==> config.mk <==
export PLATFORM = ihp-sg13g2
export DESIGN_NAME = mem_copy_dma
export DESIGN_NICKNAME = d
export VERILOG_FILES = /design/src/rtl/dma_pkg.sv /design/src/rtl/dma_range_check.sv /design/src/rtl/mem_copy_dma.sv
export SDC_FILE = /design/constraint.sdc
export NUM_CORES = 1
export LEC_CHECK = 0
export BUFFER_PORTS_ARGS = -buffer_cell sg13g2_buf_2
export CORE_MARGIN = 18
export CORE_UTILIZATION = 35
export CTS_BUF_LIST = sg13g2_buf_4 sg13g2_buf_8 sg13g2_buf_16
export CTS_CLUSTER_DIAMETER = 100
export DETAILED_ROUTE_END_ITERATION = 8
export SETUP_SLACK_MARGIN = 0.3
export SKIP_CTS_REPAIR_TIMING = 1
export SYNTH_ARGS = -nofsm -noshare
export SYNTH_HDL_FRONTEND = slang
export SYNTH_SLANG_ARGS = --single-unit
==> constraint.sdc <==
create_clock -name clk -period 4.9 [get_ports clk]
set_clock_uncertainty 0.2 [all_clocks]
set_input_delay 0.735 -clock clk [delete_from_list [all_inputs] [get_ports clk]]
set_output_delay 0.735 -clock clk [all_outputs]
set_load 0.02 [all_outputs]
==> src/rtl/dma_pkg.sv <==
// Shared types and constants for the mem_copy_dma copy engine and its range checker.
package dma_pkg;

  typedef enum logic [1:0] {
    IDLE  = 2'd0,
    RUN   = 2'd1,
    DRAIN = 2'd2,
    DONE  = 2'd3
  } dma_state_t;

  localparam logic [1:0] MW_NONE = 2'b00;
  localparam logic [1:0] MW_WORD = 2'b10;
  localparam logic [1:0] MW_BYTE = 2'b11;

  localparam logic [31:0] STEP_WORD = 32'd4;
  localparam logic [31:0] STEP_BYTE = 32'd1;

  function automatic logic [31:0] elem_step(input logic byte_mode);
    return byte_mode ? STEP_BYTE : STEP_WORD;
  endfunction

endpackage

==> src/rtl/dma_range_check.sv <==
// Command validation for mem_copy_dma: word alignment and end-of-memory bounds.
// Sums are 33 bits wide so a pointer that wraps past 2^32 is rejected, not accepted.
module dma_range_check
  import dma_pkg::*;
#(
  parameter int MEM_BYTES = 1024,
  parameter int LEN_W     = 16
) (
  input  logic [31:0]      src,
  input  logic [31:0]      dst,
  input  logic [LEN_W-1:0] len,
  input  logic             byte_mode,
  output logic             ok
);

  logic [32:0] span;
  logic [32:0] src_end;
  logic [32:0] dst_end;
  logic        misalign;

  always_comb begin
    span     = byte_mode ? 33'(len) : (33'(len) << 2);
    src_end  = {1'b0, src} + span;
    dst_end  = {1'b0, dst} + span;
    misalign = (elem_step(byte_mode) == STEP_WORD) &&
               ((src[1:0] != 2'b00) || (dst[1:0] != 2'b00));
    ok       = !misalign && (src_end <= 33'(MEM_BYTES)) && (dst_end <= 33'(MEM_BYTES));
  end

endmodule

==> src/rtl/mem_copy_dma.sv <==
// Two-stage bus-master copy engine: stage 1 reads via Address1, stage 2 writes via Address.
// Optional DMA_CHECKSUM_EN adds a running sum of written elements on port checksum.
module mem_copy_dma
  import dma_pkg::*;
#(
  parameter int MEM_BYTES = 1024,
  parameter int LEN_W     = 16
) (
  input  logic             clk,
  input  logic             rst,
  input  logic             start,
  input  logic             abort,
  input  logic             byte_mode,
  input  logic [31:0]      src_addr,
  input  logic [31:0]      dst_addr,
  input  logic [LEN_W-1:0] xfer_len,
  output logic             busy,
  output logic             done,
  output logic             err,
  output logic [31:0]      mem_addr,
  output logic [31:0]      mem_wdata,
  output logic [1:0]       mem_we,
  output logic [31:0]      mem_addr1,
  input  logic [31:0]      mem_rdata1
`ifdef DMA_CHECKSUM_EN
  ,
  output logic [31:0]      checksum
`endif
);

  dma_state_t       state;
  logic [31:0]      src_ptr;
  logic [31:0]      dst_ptr;
  logic [LEN_W-1:0] rem;
  logic             bm_q;
  logic [31:0]      data_q;
  logic [31:0]      wa_q;
  logic             wv_q;
  logic             err_q;
  logic             cmd_ok;
  logic             take;
  logic             wr_en;
  logic [31:0]      step;

  dma_range_check #(.MEM_BYTES(MEM_BYTES), .LEN_W(LEN_W)) u_range_check (
    .src       (src_addr),
    .dst       (dst_addr),
    .len       (xfer_len),
    .byte_mode (byte_mode),
    .ok        (cmd_ok)
  );

  assign take  = (state == IDLE) && start && !abort;
  assign step  = elem_step(bm_q);
  // abort kills the stage-2 write combinationally, before the memory can clock it
  assign wr_en = wv_q && !abort;

  always_ff @(posedge clk or posedge rst) begin
    if (rst) begin
      state   <= IDLE;
      src_ptr <= '0;
      dst_ptr <= '0;
      rem     <= '0;
      bm_q    <= 1'b0;
      data_q  <= '0;
      wa_q    <= '0;
      wv_q    <= 1'b0;
      err_q   <= 1'b0;
    end else begin
      wv_q <= 1'b0;
      case (state)
        IDLE: if (take) begin
          err_q <= !cmd_ok;
          if (cmd_ok) begin
            src_ptr <= src_addr;
            dst_ptr <= dst_addr;
            rem     <= xfer_len;
            bm_q    <= byte_mode;
            // zero-length still spends a cycle in DRAIN so done lands at start+len+2
            state   <= (xfer_len == '0) ? DRAIN : RUN;
          end
        end
        RUN: if (abort) begin
          state <= DONE;
        end else begin
          data_q  <= bm_q ? {24'b0, mem_rdata1[7:0]} : mem_rdata1;
          wa_q    <= dst_ptr;
          wv_q    <= 1'b1;
          src_ptr <= src_ptr + step;
          dst_ptr <= dst_ptr + step;
          rem     <= rem - LEN_W'(1);
          if (rem == LEN_W'(1)) state <= DRAIN;
        end
        DRAIN:   state <= DONE;
        default: state <= IDLE;
      endcase
    end
  end

  always_comb begin
    busy      = (state == RUN) || (state == DRAIN);
    done      = (state == DONE);
    err       = err_q;
    mem_we    = wr_en ? (bm_q ? MW_BYTE : MW_WORD) : MW_NONE;
    mem_addr  = wv_q ? wa_q : '0;
    mem_wdata = wv_q ? data_q : '0;
    mem_addr1 = (state == RUN) ? src_ptr : '0;
  end

`ifdef DMA_CHECKSUM_EN
  always_ff @(posedge clk or posedge rst) begin
    if (rst)        checksum <= '0;
    else if (take)  checksum <= '0;
    else if (wr_en) checksum <= checksum + mem_wdata;
  end
`endif

endmodule

After elaboration in Yosys (flattened, before gate mapping)
Index checks and enable logic that the tools add are counted.
{ "classes": {"addsub": 5, "magnitude_cmp": 2, "eq_ne": 9, "mux": 29, "bitwise_logic": 1, "n_reduce_logical": 21} }
{ "ops": {"columns": ["op", "n"], "rows": [
  ["32-bit two-way mux", 10],
  ["32-bit case mux with 2 select lines", 2],
  ["32-bit by 33-bit adder with 33-bit output", 2],
  ["33-bit by 11-bit <= comparator with 1-bit output (second input constant)", 2],
  ["32-bit by 3-bit adder with 32-bit output", 2],
  ["16-bit two-way mux", 3],
  ["32-bit by 3-bit == test with 1-bit output (second input constant)", 1],
  ["16-bit case mux with 2 select lines", 1],
  ["18-bit two-way mux", 1],
  ["16-bit by 1-bit == test with 1-bit output (second input constant)", 1],
  ["16-bit logical NOT", 1],
  ["16-bit by 1-bit subtractor with 16-bit output (second input constant)", 1],
  ["2-bit two-way mux", 6],
  ["1-bit logical AND", 6],
  ["3-bit two-way mux", 2],
  ["2-bit inequality test (second input constant)", 3],
  ["2-bit case mux with 3 select lines", 1],
  ["3-bit AND reduction", 2],
  ["2-bit nonzero test", 3],
  ["2-bit == test (second input constant)", 2],
  ["2-bit AND reduction", 2],
  ["4-bit AND reduction", 1],
  ["1-bit logical NOT", 3],
  ["1-bit two-way mux", 3],
  ["5 further kinds", 6]
]} }
{ "word_totals": {"regBits": 149, "out_inout_bits": 101, "elab_cells": 76} }

Depth between registers and ports, before layout
Gate-level depths: netlist of the first run.
{ "depth": {"word_depth": 9, "ltp_mapped": 24} }

Hierarchy
Synthesis of the first run repeated with hierarchy kept, for this count alone.
{ "unflattened": {"cells_unflattened": 1633, "area_unflattened_um2": 21712.5} }
{ "by_module_without_submodules": {"columns": ["module", "n_inst", "cells_per_inst", "area_each_um2", "seq_area_each_um2"], "rows": [
  ["mem_copy_dma", 1, 1032, 15662.3, 7299.3],
  ["dma_range_check", 1, 601, 6050.2, 0.0]
]} }

Worst setup path after synthesis of the first run
No wires, ideal clock.
{ "synth_timing": {"path_kind": "input -> register", "start": "input port byte_mode", "end": "register bm_q", "setup_time_ps": 122, "arrival_time_ps": 3099, "required_time_ps": 4578, "setup_slack_ps": 1479, "stages": 20, "path_buffers": 6, "path_cell_list": "buf_8 buf_16 mux2_2 nand2b_2 o21ai_1 nand4_1 a221oi_1 a21o_2 a221oi_1 buf_4 nor4_2 buf_8 nor4_1 or4_1 nor4_2 nand2_1 buf_4 nor2_2 buf_8 mux2_1"} }
{ "synth_via": {"elab_chain_len": 7, "elab_cells_between_ends": 12} }
{ "synth_lines": {"columns": ["item", "line", "rtl"], "rows": [
  ["from (decl)", "mem_copy_dma.sv:13", "input logic byte_mode,"],
  ["branches (longest 7 deep; another with 32-bit by 33-bit adder with 33-bit output)", null, null],
  ["to (signal assigned)", "mem_copy_dma.sv:78", "bm_q <= byte_mode;"],
  ["to (decl)", "mem_copy_dma.sv:35", "logic bm_q;"]
]} }
Several ways; the timed one is not identified.
A chain may end at the register's enable or synchronous reset.

Final worst setup path of the first run
{ "layout_timing": {"start": "input port byte_mode", "end": "register rem[0]"} }
{ "layout_via": {"elab_chain_len": 8, "elab_cells_between_ends": 13} }
{ "layout_lines": {"columns": ["item", "line", "rtl"], "rows": [
  ["branches (longest 5 deep; another with 32-bit by 33-bit adder with 33-bit output)", null, null],
  ["1-bit logical AND *", "dma_range_check.sv:27", "ok = !misalign && (src_end <= 33'(MEM_BYTES)) && (dst_end <= 33'(MEM_BYTES));"],
  ["2-bit inequality test (no source line) *", null, null],
  ["4-bit AND reduction (no source line) *", null, null],
  ["to (signal assigned)", "mem_copy_dma.sv:77", "rem <= xfer_len;"],
  ["to (signal assigned)", "mem_copy_dma.sv:91", "rem <= rem - LEN_W'(1);"],
  ["to (decl)", "mem_copy_dma.sv:34", "logic [LEN_W-1:0] rem;"]
]} }
Every way passes the cells marked *.

==> flow_summary.yaml, run 1 <==
die:
  dieArea_um2: 87600
  core_region_area_um2: 66600
  die_y_um: 296
  start_util_pct: 35.5
  tap-cell-count: 0
  io_pins: 218
  num_rows: 68
  fp.dieW_um: 296
clock_tree:
  cts-root-buf: "buf_8"
  clk_latency_ps: 370
  ctsLongestPathBuffers: 3
  htree_levels: 5
  tritoncts: "built"
  cts_buffers: 49
  cts_sinks: 149
  clk_pin_slew_ps: 30
critical_path:
  cp_num_buf_inv: 4
  crit_slowest_cell: "nor4_2"
  r2r_end: "src_ptr[5]"
  endpoint_kind: "flop"
  cp_max_fo: 8
  reg2regPathDepth: 14
  crit_top_cell: "buf_1"
  crit_path_start_kind: "primary input"
  crit_type: "in2reg"
  cpPeakStageDelay_ps: 360
  cpLargestDelayFamily: "simple AND/OR/NAND/NOR gates"
  crit_path_cell_trace: "buf_2 > buf_1 > mux2_2 > nand2b_2 > o21ai_1 > nand4_1 > a221oi_1 > a21o_2 > a221oi_1 > nor4_2 > nor4_1 > or4_1 > nor4_2 > nand2_1 > buf_1 > buf_1 > or4_1 > nand3_1"
  rrSetupSlack_ps: 1910
  cp.arrival_ps: 4140
  r2r-start: "state[0]"
  worstPathRequired_ps: 4950
sta:
  drv_fanout: 1
  hold_viol: 0
  tightest_slew_ps: 525
  worst_hold_slack_ps: 83.3
  period_share_pct: 83.4
  finalWorstSetupSlack_ps: 815
  rsz0062_at_grt: "false"
  maxSlewHeadroom_pct: 79.1
  slew_violations: 0
  setup_viol: 0
  totalNegativeSetupSlack_ps: 0
  fin_crit_ps: 4090
  fmax_mhz: 245
route:
  metal3_length_um: 28900
  vias: 13200
  drtIter0Drc: 783
  wl_metal2_um: 28900
  wl_um: 59900
  dr_wl_metal4_um: 2140
  drc: 0
  avgViaCountPerCell: 6.65
  first_pass_iters: 5
  antenna_left: 0
  wl_per_cell_um: 30.1
cells_and_area:
  fin_cells: 1990
  drive_gt1_share_pct: 14.7
  fin_area_um2: 26000
  nNetsFinal: 2098
  area_growth_pct: 9.78
  final_cell_mix: "buf_2 (219), and2_1 (184), o21ai_1 (176), nand2_1 (150), dfrbpq_1 (149)"
  final_common_cell: "buf_2"
  insertedDiodeCount: 0
synth:
  ys_ff_latch: 149
  avgSynthCellArea_um2: 13.1
  netlist.area_leader.share_pct: 30.9
  ys.flop_type: "dfrbpq_1"
  yosysUniqueCellTypes: 38
  netlist_instances: 1811
  yosysWarnings: 1
  syn_area_um2: 23600
  yosysTopAreaCell: "dfrbpq_1"
  synth-seq-area-share_pct: 30.9
  synth_area_leaders: "dfrbpq_1 (31%), and2_1 (7.1%), o21ai_1 (6.8%)"
  synthesis.nets: 1928
global_route:
  overflow: 0
  grtUsageTotal_pct: 8.79
  grt_first_pass_wirelength_um: 92000
  grt_max_degree: 17
  grt_pass1_vias: 13200
  antenna_found_initial: 0
pwr:
  power_density_nw_per_um2: 145
  power_leakage_nw: 2660
  vdd_drop_max_mv: 3.34
status:
  failed_checks: "max-fanout violations"
  run_status: "finished, violations left"
place:
  preCtsSetupSlack_ps: 452
  hpwl_um: 49000
  dpl_cell_area_um2: 24400
  portBuffers: 217
  place_inst: 1930
  gp_congestion: 0.581
hold_path:
  min_path_cells: 2
  hp-start: "wa_q[11]"
  min_to: "wa_q[11]"
  worstHoldPathType: "reg2reg"
flow_run:
  maxCapViolations: 0
layout make-up:
class                      count  area [µm²]
fill                        4339       40700
clock buffer                  49        1500
clock inverter                11        59.9
timing repair buffer         364        3040
multi-input combinational   1369       13800
sequential                   149        7300
inverter                      48         261
Yosys cell counts (2+ instances only):
cell	n
nand2b_1	53
or2_1	25
and3_1	26
nor3_1	52
a21o_1	36
a221oi_1	33
nand4_1	37
nor2b_1	18
buf_2	38
nand3_1	107
a22oi_1	42
or4_1	3
nor3_2	3
or3_1	12
o21ai_1	176
dfrbpq_1	149
xnor2_1	37
a21oi_1	81
a21oi_2	6
buf_1	170
buf_4	20
inv_1	48
nand2_2	2
nand3b_1	15
buf_8	16
nor4_2	7
and4_1	13
mux2_2	3
nand2_1	150
and2_1	184
xor2_1	30
nor4_1	24
nor2_1	131
mux2_1	60
per-stage QoR:
stage	total power, mW	util (%)
CTS	3.78	39.0
floorplan	2.22	-
global route	3.92	39.0
detailed placement	2.37	36.6
finish	3.78	39.0
global placement	2.36	36.6
registers in the layout (all words and copies together), names as in the netlist:
| register | cells |
|---|---|
| bm_q | 1 |
| dst_ptr | 32 |
| wa_q | 32 |
| err | 1 |
| src_ptr | 32 |
| rem | 16 |
| state | 2 |
| data_q | 32 |
| wv_q | 1 |
worst min-delay path, cell delays in order, from the launching register on:
cell and delay (ps):
dfrbpq_1 170, nand2_1 40, o21ai_1 40
cells by family (layout without fill, tap and decap cells):
kind of cell / after synthesis / after routing / synth area share (%)
buf+inv: 293 / 472 / 10.8
flops: 149 / 149 / 30.9
xor+xnor: 67 / 67 / 4.11
mux: 63 / 63 / 4.86
compound gates: 375 / 375 / 16.2
simple gates: 864 / 864 / 33.2
power breakdown:
part	total, mW	internal [mW]	switching [mW]
logic	0.639	0.239	0.400
registers	1.73	1.71	0.0229
clock network	1.41	0.974	0.431
worst max-delay path by stage:
stage                     startpoint    endpoint  slack, ps  cells after the start
after floorplan                  rst        bm_q       1220                      1
after global placement     byte_mode  dst_ptr[4]        580                     16
after detailed placement   byte_mode      rem[0]        450                     18
after CTS                  byte_mode      rem[0]        860                     18
after global routing       byte_mode  dst_ptr[4]        570                     17
final                      byte_mode      rem[0]        810                     18
per-layer routing:
| layer | GRT usage (%) | up-vias | part of all wire (%) |
|---|---|---|---|
| Metal1 | - | 6624 | - |
| Metal4 | 0.0243 | 2 | 3.6 |
| Metal5 | 0 | - | 0.010 |
| Metal2 | 20.6 | 6208 | 48 |
| Metal3 | 15.1 | 396 | 48 |
Power figures use the tool's default switching activity.
==> inputs of run 2 (changes only) <==
- ABC_AREA: not set -> 1
- clock period: 4.9 -> 4.2 ns (I/O delays scaled with it)
==> run 2 against run 1 <==
Against the previous run: sequential power rose by 79%; design area fell by 7.6%; via count fell by 11%; critical endpoint is now dst_ptr[30]; wire length fell by 19%; count of clock-buffer cells in the layout did not move; largest power group unchanged; the flow still finishes with violations (max-fanout violations); global-route usage fell by 0.60 points; first-iteration DRC count fell by 26%; sequential share of layout area rose by 2.3 points.
==> flow_summary.yaml, run 2 <==
hold_path:
  min_to: "data_q[17]"
  hp-start: "data_q[17]"
  min_path_cells: 2
  worstHoldPathType: "reg2reg"
place:
  portBuffers: 217
  dpl_cell_area_um2: 22300
  preCtsSetupSlack_ps: 132
  gp_congestion: 0.527
  hpwl_um: 40500
synth:
  synthesis.nets: 1874
  netlist_instances: 1757
  yosys.area_share.simple_pct: 35.4
  yosysTopAreaCell: "dfrbpq_1"
  synthMuxAreaShare_pct: 0.714
  synth_xor_area_share_pct: 2.14
  synth_comb_area_leader: "simple AND/OR/NAND/NOR gates"
  ys.flop_type: "dfrbpq_1"
  ys_ff_latch: 149
  synth-seq-area-share_pct: 35.9
  synth_compound_area_share_pct: 12.7
  yosysWarnings: 1
  netlist.area_leader.share_pct: 35.9
  yosysMostFrequentCell: "nand2_1"
  synth_commonest_cells: "nand2_1 (416), inv_1 (309), nor2_1 (208)"
  synth_area_leaders: "dfrbpq_1 (36%), nand2_1 (15%), inv_1 (8.3%)"
  avgSynthCellArea_um2: 11.6
  yosysUniqueCellTypes: 33
  syn_area_um2: 20300
cells_and_area:
  insertedDiodeCount: 0
  nNetsFinal: 2200
  fin_area_um2: 24000
  area_growth_pct: 17.9
  drive_gt1_share_pct: 16.3
  final_cell_mix: "nand2_1 (414), inv_1 (320), buf_2 (232), nor2_1 (207), o21ai_1 (171)"
  n_fill_cell: 3734
  final_common_cell: "nand2_1"
pwr:
  power_leakage_nw: 2180
  total_power_mw: 7.05
  vdd_drop_max_mv: 3.44
  power_density_nw_per_um2: 294
die:
  die_y_um: 277
  tap-cell-count: 0
  core_region_area_um2: 57300
  io_pins: 218
  fp.dieW_um: 277
  dieArea_um2: 76800
  num_rows: 63
  start_util_pct: 35.5
route:
  drtIter0Drc: 576
  avgViaCountPerCell: 5.61
  wl_metal2_um: 24400
  top_layer_used: "Metal5"
  antenna_left: 0
  dr_wl_metal4_um: 1680
  first_pass_iters: 4
  wl_um: 48600
  wl_per_cell_um: 23.2
  drc: 0
  metal3_length_um: 22500
  vias: 11700
clock_tree:
  clk_pin_slew_ps: 30
  tritoncts: "built"
  cts-root-buf: "buf_8"
  clk_latency_ps: 380
  cts_buffers: 49
  ctsLongestPathBuffers: 3
  cts_sinks: 149
  htree_levels: 5
status:
  run_status: "finished, violations left"
  failed_checks: "max-fanout violations"
critical_path:
  rrSetupSlack_ps: 880
  cp-startpoint: "byte_mode"
  endpoint_kind: "flop"
  reg2regPathDepth: 24
  crit_path_start_kind: "primary input"
  worstPathRequired_ps: 4250
  crit_top_cell: "nand2_1"
  cp.arrival_ps: 3610
  r2r_end: "src_ptr[31]"
  r2r-start: "bm_q"
  crit_slowest_cell: "nand2_2"
  crit_type: "in2reg"
  cp_max_fo: 8
  cpPeakStageDelay_ps: 140
global_route:
  overflow: 0
  antenna_found_initial: 0
  grt_first_pass_wirelength_um: 74100
  grt_max_degree: 17
  grt_pass1_vias: 11500
  grtUsageTotal_pct: 8.18
sta:
  fmax_mhz: 281
  fin_crit_ps: 3550
  tightest_slew_ps: 478
  slew_violations: 0
  maxSlewHeadroom_pct: 81.0
  totalNegativeSetupSlack_ps: 0
  hold_viol: 0
  finalWorstSetupSlack_ps: 646
  rsz0062_at_grt: "false"
  period_share_pct: 84.6
  setup_viol: 0
  drv_fanout: 1
flow_run:
  maxCapViolations: 0
-- run 2: cell types whose count changed after synthesis, sizes merged, moves of 34 or more --
cell    delta
a21o      -35
nor3      -34
inv      +272
and2     -178
mux2      -55
nand2b    -43
nand2    +285
nor2      +87
buf      -173
-- run 2: layer usage --
| metal | vias to the layer above | track usage [%] |
|---|---|---|
| Metal1 | 6270 | - |
| Metal2 | 5209 | 19.5 |
| Metal3 | 255 | 13.7 |
| Metal4 | 3 | 0.152 |
| Metal5 | - | 0 |
-- run 2: stage by stage --
| step | utilization [%] | std cells | hold WS [ps] |
|---|---|---|---|
| detailed placement | 39.0 | 2030 | 92.4 |
| global placement | 39.0 | 2030 | 90.1 |
| floorplan | - | 1757 | 74.1 |
| finish | 41.9 | 2092 | 97.0 |
| CTS | 41.8 | 2090 | 99.9 |
| global route | 41.9 | 2092 | 109 |
-- run 2: how the worst max path moves through the flow --
| stage | slack [ps] | depth (start not counted) | endpoint |
|---|---|---|---|
| after detailed placement | 130 | 35 | src_ptr[0] |
| after global routing | 290 | 37 | dst_ptr[30] |
| after global placement | 260 | 34 | dst_ptr[1] |
| after floorplan | 620 | 1 | bm_q |
| final | 650 | 37 | dst_ptr[30] |
| after CTS | 470 | 35 | src_ptr[1] |
-- run 2: critical path: cells and delay by family --
family | cells | cell delay [ps]
buf+inv | 9 | 860
simple gates | 27 | 2050
xor+xnor | 1 | 100
-- run 2: kinds of logic (layout without fill, tap and decap cells) --
kind of cell	after synthesis	count (layout)
xor gates and xnor gates	30	30
and+or+nand+nor	898	898
DFF	149	149
buffers and inverters	392	727
muxes	8	8
AOI/OAI and AO/OA	280	280
-- run 2: power by group --
part           internal (mW)  switching [mW]  total (mW)
Combinational          0.839            1.45        2.29
Clock                   1.14           0.535        1.67
Sequential              2.84           0.250        3.09
Total                   4.81            2.23        7.05
-- run 2: cell type report --
| cell class | instances | area [µm²] | area share [%] |
|---|---|---|---|
| Clock buffer | 49 | 1500 | 6.27 |
| Clock inverter | 11 | 59.9 | 0.250 |
| Inverter | 320 | 1770 | 7.36 |
| Multi-Input combinational cell | 1216 | 10400 | 43.3 |
| Sequential cell | 149 | 7300 | 30.4 |
| Timing Repair Buffer | 347 | 2980 | 12.4 |
==> inputs of run 3 (changes only) <==
- clock period: 4.2 -> 2.97 ns (I/O delays scaled with it)
==> run 3 against run 2 <==
Against the previous run: largest cell class unchanged; register-to-register slack got worse by 1000 ps; sequential cell count unchanged; global-route usage increased by 0.39 points; clock power increased by 41%; power increased by 56%; setup slack got worse by 790 ps; count of clock-buffer cells in the layout unchanged; sequential power increased by 42%; die area unchanged; wire length increased by 10%; the run ends with max-fanout violations, negative setup slack unresolved; design area increased by 18%; critical path depth decreased by 12; highest routed layer is now Metal4.
==> flow_summary.yaml, run 3 (synthesized netlist as in run 2, its figures left out) <==
clock_tree:
  cts-root-buf: "buf_8"
  clk_pin_slew_ps: 30
  cts_sinks: 149
  ctsLongestPathBuffers: 3
  clk_latency_ps: 380
  htree_levels: 5
  cts_buffers: 49
  tritoncts: "built"
hold_path:
  min_path_cells: 3
  worstHoldPathType: "in2reg"
  min_to: "data_q[31]"
  hp-start: "mem_rdata1[31]"
route:
  vias: 12700
  antenna_left: 0
  wl_um: 53600
  avgViaCountPerCell: 5.36
  first_pass_iters: 4
  metal3_length_um: 23300
  drtIter0Drc: 773
  drc: 0
  wl_per_cell_um: 22.6
  wl_metal2_um: 28100
  dr_wl_metal4_um: 2220
cells_and_area:
  nNetsFinal: 2485
  final_common_cell: "buf_1"
  final_cell_mix: "buf_1 (336), inv_1 (315), nand2_1 (315), buf_2 (225), nor2_1 (196)"
  area_growth_pct: 38.8
  finalCoreUtilization_pct: 49.3
  fin_area_um2: 28200
  n_fill_cell: 3472
  drive_gt1_share_pct: 21.4
  insertedDiodeCount: 0
sta:
  tightest_slew_ps: 514
  totalNegativeSetupSlack_ps: -1130
  rsz0062_at_grt: "true"
  setup_viol: 44
  finalWorstSetupSlack_ps: -141
  drv_fanout: 1
  period_share_pct: 105
  slew_violations: 0
  hold_viol: 0
  maxSlewHeadroom_pct: 79.5
  fin_crit_ps: 3110
  fmax_mhz: 321
critical_path:
  endpoint_kind: "flop"
  crit_path_start_kind: "flop"
  r2r-start: "bm_q"
  cp.arrival_ps: 3160
  crit_type: "reg2reg"
  r2r_end: "src_ptr[31]"
  rrSetupSlack_ps: -140
  reg2regPathDepth: 25
  worstPathRequired_ps: 3020
  cp_max_fo: 4
global_route:
  antenna_found_initial: 0
  overflow: 0
  grt_max_degree: 17
  grt_pass1_vias: 12300
  grt_first_pass_wirelength_um: 78400
  grtUsageTotal_pct: 8.57
place:
  portBuffers: 217
  hpwl_um: 42100
  dpl_cell_area_um2: 24200
  gp_congestion: 0.527
die:
  die_y_um: 277
  fp.dieW_um: 277
  num_rows: 63
  core_region_area_um2: 57300
  start_util_pct: 35.5
  dieArea_um2: 76800
  tap-cell-count: 0
  io_pins: 218
status:
  failed_checks: "max-fanout violations, negative setup slack"
  run_status: "finished, violations left"
pwr:
  power_density_nw_per_um2: 389
  vdd_drop_max_mv: 8.13
  power_leakage_nw: 2000
flow_run:
  maxCapViolations: 0
==> run 3: how the worst max path moves through the flow <==
| stage | start | endpoint | slack, ps |
|---|---|---|---|
| 6_report | bm_q | src_ptr[31] | -140 |
| 5_1_grt | src_ptr[0] | src_ptr[31] | -440 |
| 4_1_cts | byte_mode | src_ptr[31] | -170 |
| 3_5_place_dp | byte_mode | src_ptr[31] | -550 |
| 3_3_place_gp | byte_mode | src_ptr[25] | -410 |
| 2_1_floorplan | byte_mode | dst_ptr[19] | -20 |
==> run 3: critical path, stage by stage (launching register included) <==
cell and delay, ps:
dfrbpq_1 190, inv_4 50, a21oi_2 40, nor2_2 80, nand3_1 150, nor2_2 100, nand3_1 120, nor2_2 110
nand3_1 100, buf_2 120, nor2_2 90, nand3_1 110, nand2b_2 150, nor2_2 90, nand2_2 80, nor2_2 100
nand2_2 90, nor3_2 130, nand2_2 100, nor3_2 130, nand4_1 200, nor3_2 170, nand2_2 70, o21ai_1 100
nand3_1 90, nand2_1 40
==> run 3: per-stage QoR <==
stage	hold slack, ps	instances	worst slack, ps	total power, mW
floorplan	74.1	1757	-22.0	6.72
global placement	93.4	2232	-412	7.81
detailed placement	92.6	2232	-550	7.89
CTS	28.2	2292	-166	10.3
global route	1.13	2377	-444	11.6
finish	54.8	2377	-141	11.0
==> run 3: cell type report <==
| type | instances | area [µm²] | area share [%] |
|---|---|---|---|
| Sequential cell | 149 | 7300 | 25.9 |
| Multi-Input combinational cell | 1216 | 10800 | 38.4 |
| Timing Repair Buffer | 632 | 6760 | 24.0 |
| Clock inverter | 11 | 59.9 | 0.212 |
| Clock buffer | 49 | 1500 | 5.33 |
| Inverter | 320 | 1770 | 6.28 |
==> run 3: report_power, final <==
part	switching [mW]	internal, mW
logic	2.36	1.88
clock network	0.752	1.61
registers	0.364	4.01
==> run 3: metal layers <==
metal / track usage [%] / vias to the layer above / part of all wire (%)
Metal3: 14.0 / 326 / 43
Metal5: 0 / - / 0
Metal1: - / 6843 / -
Metal4: 0.180 / 0 / 4.1
Metal2: 20.8 / 5571 / 52
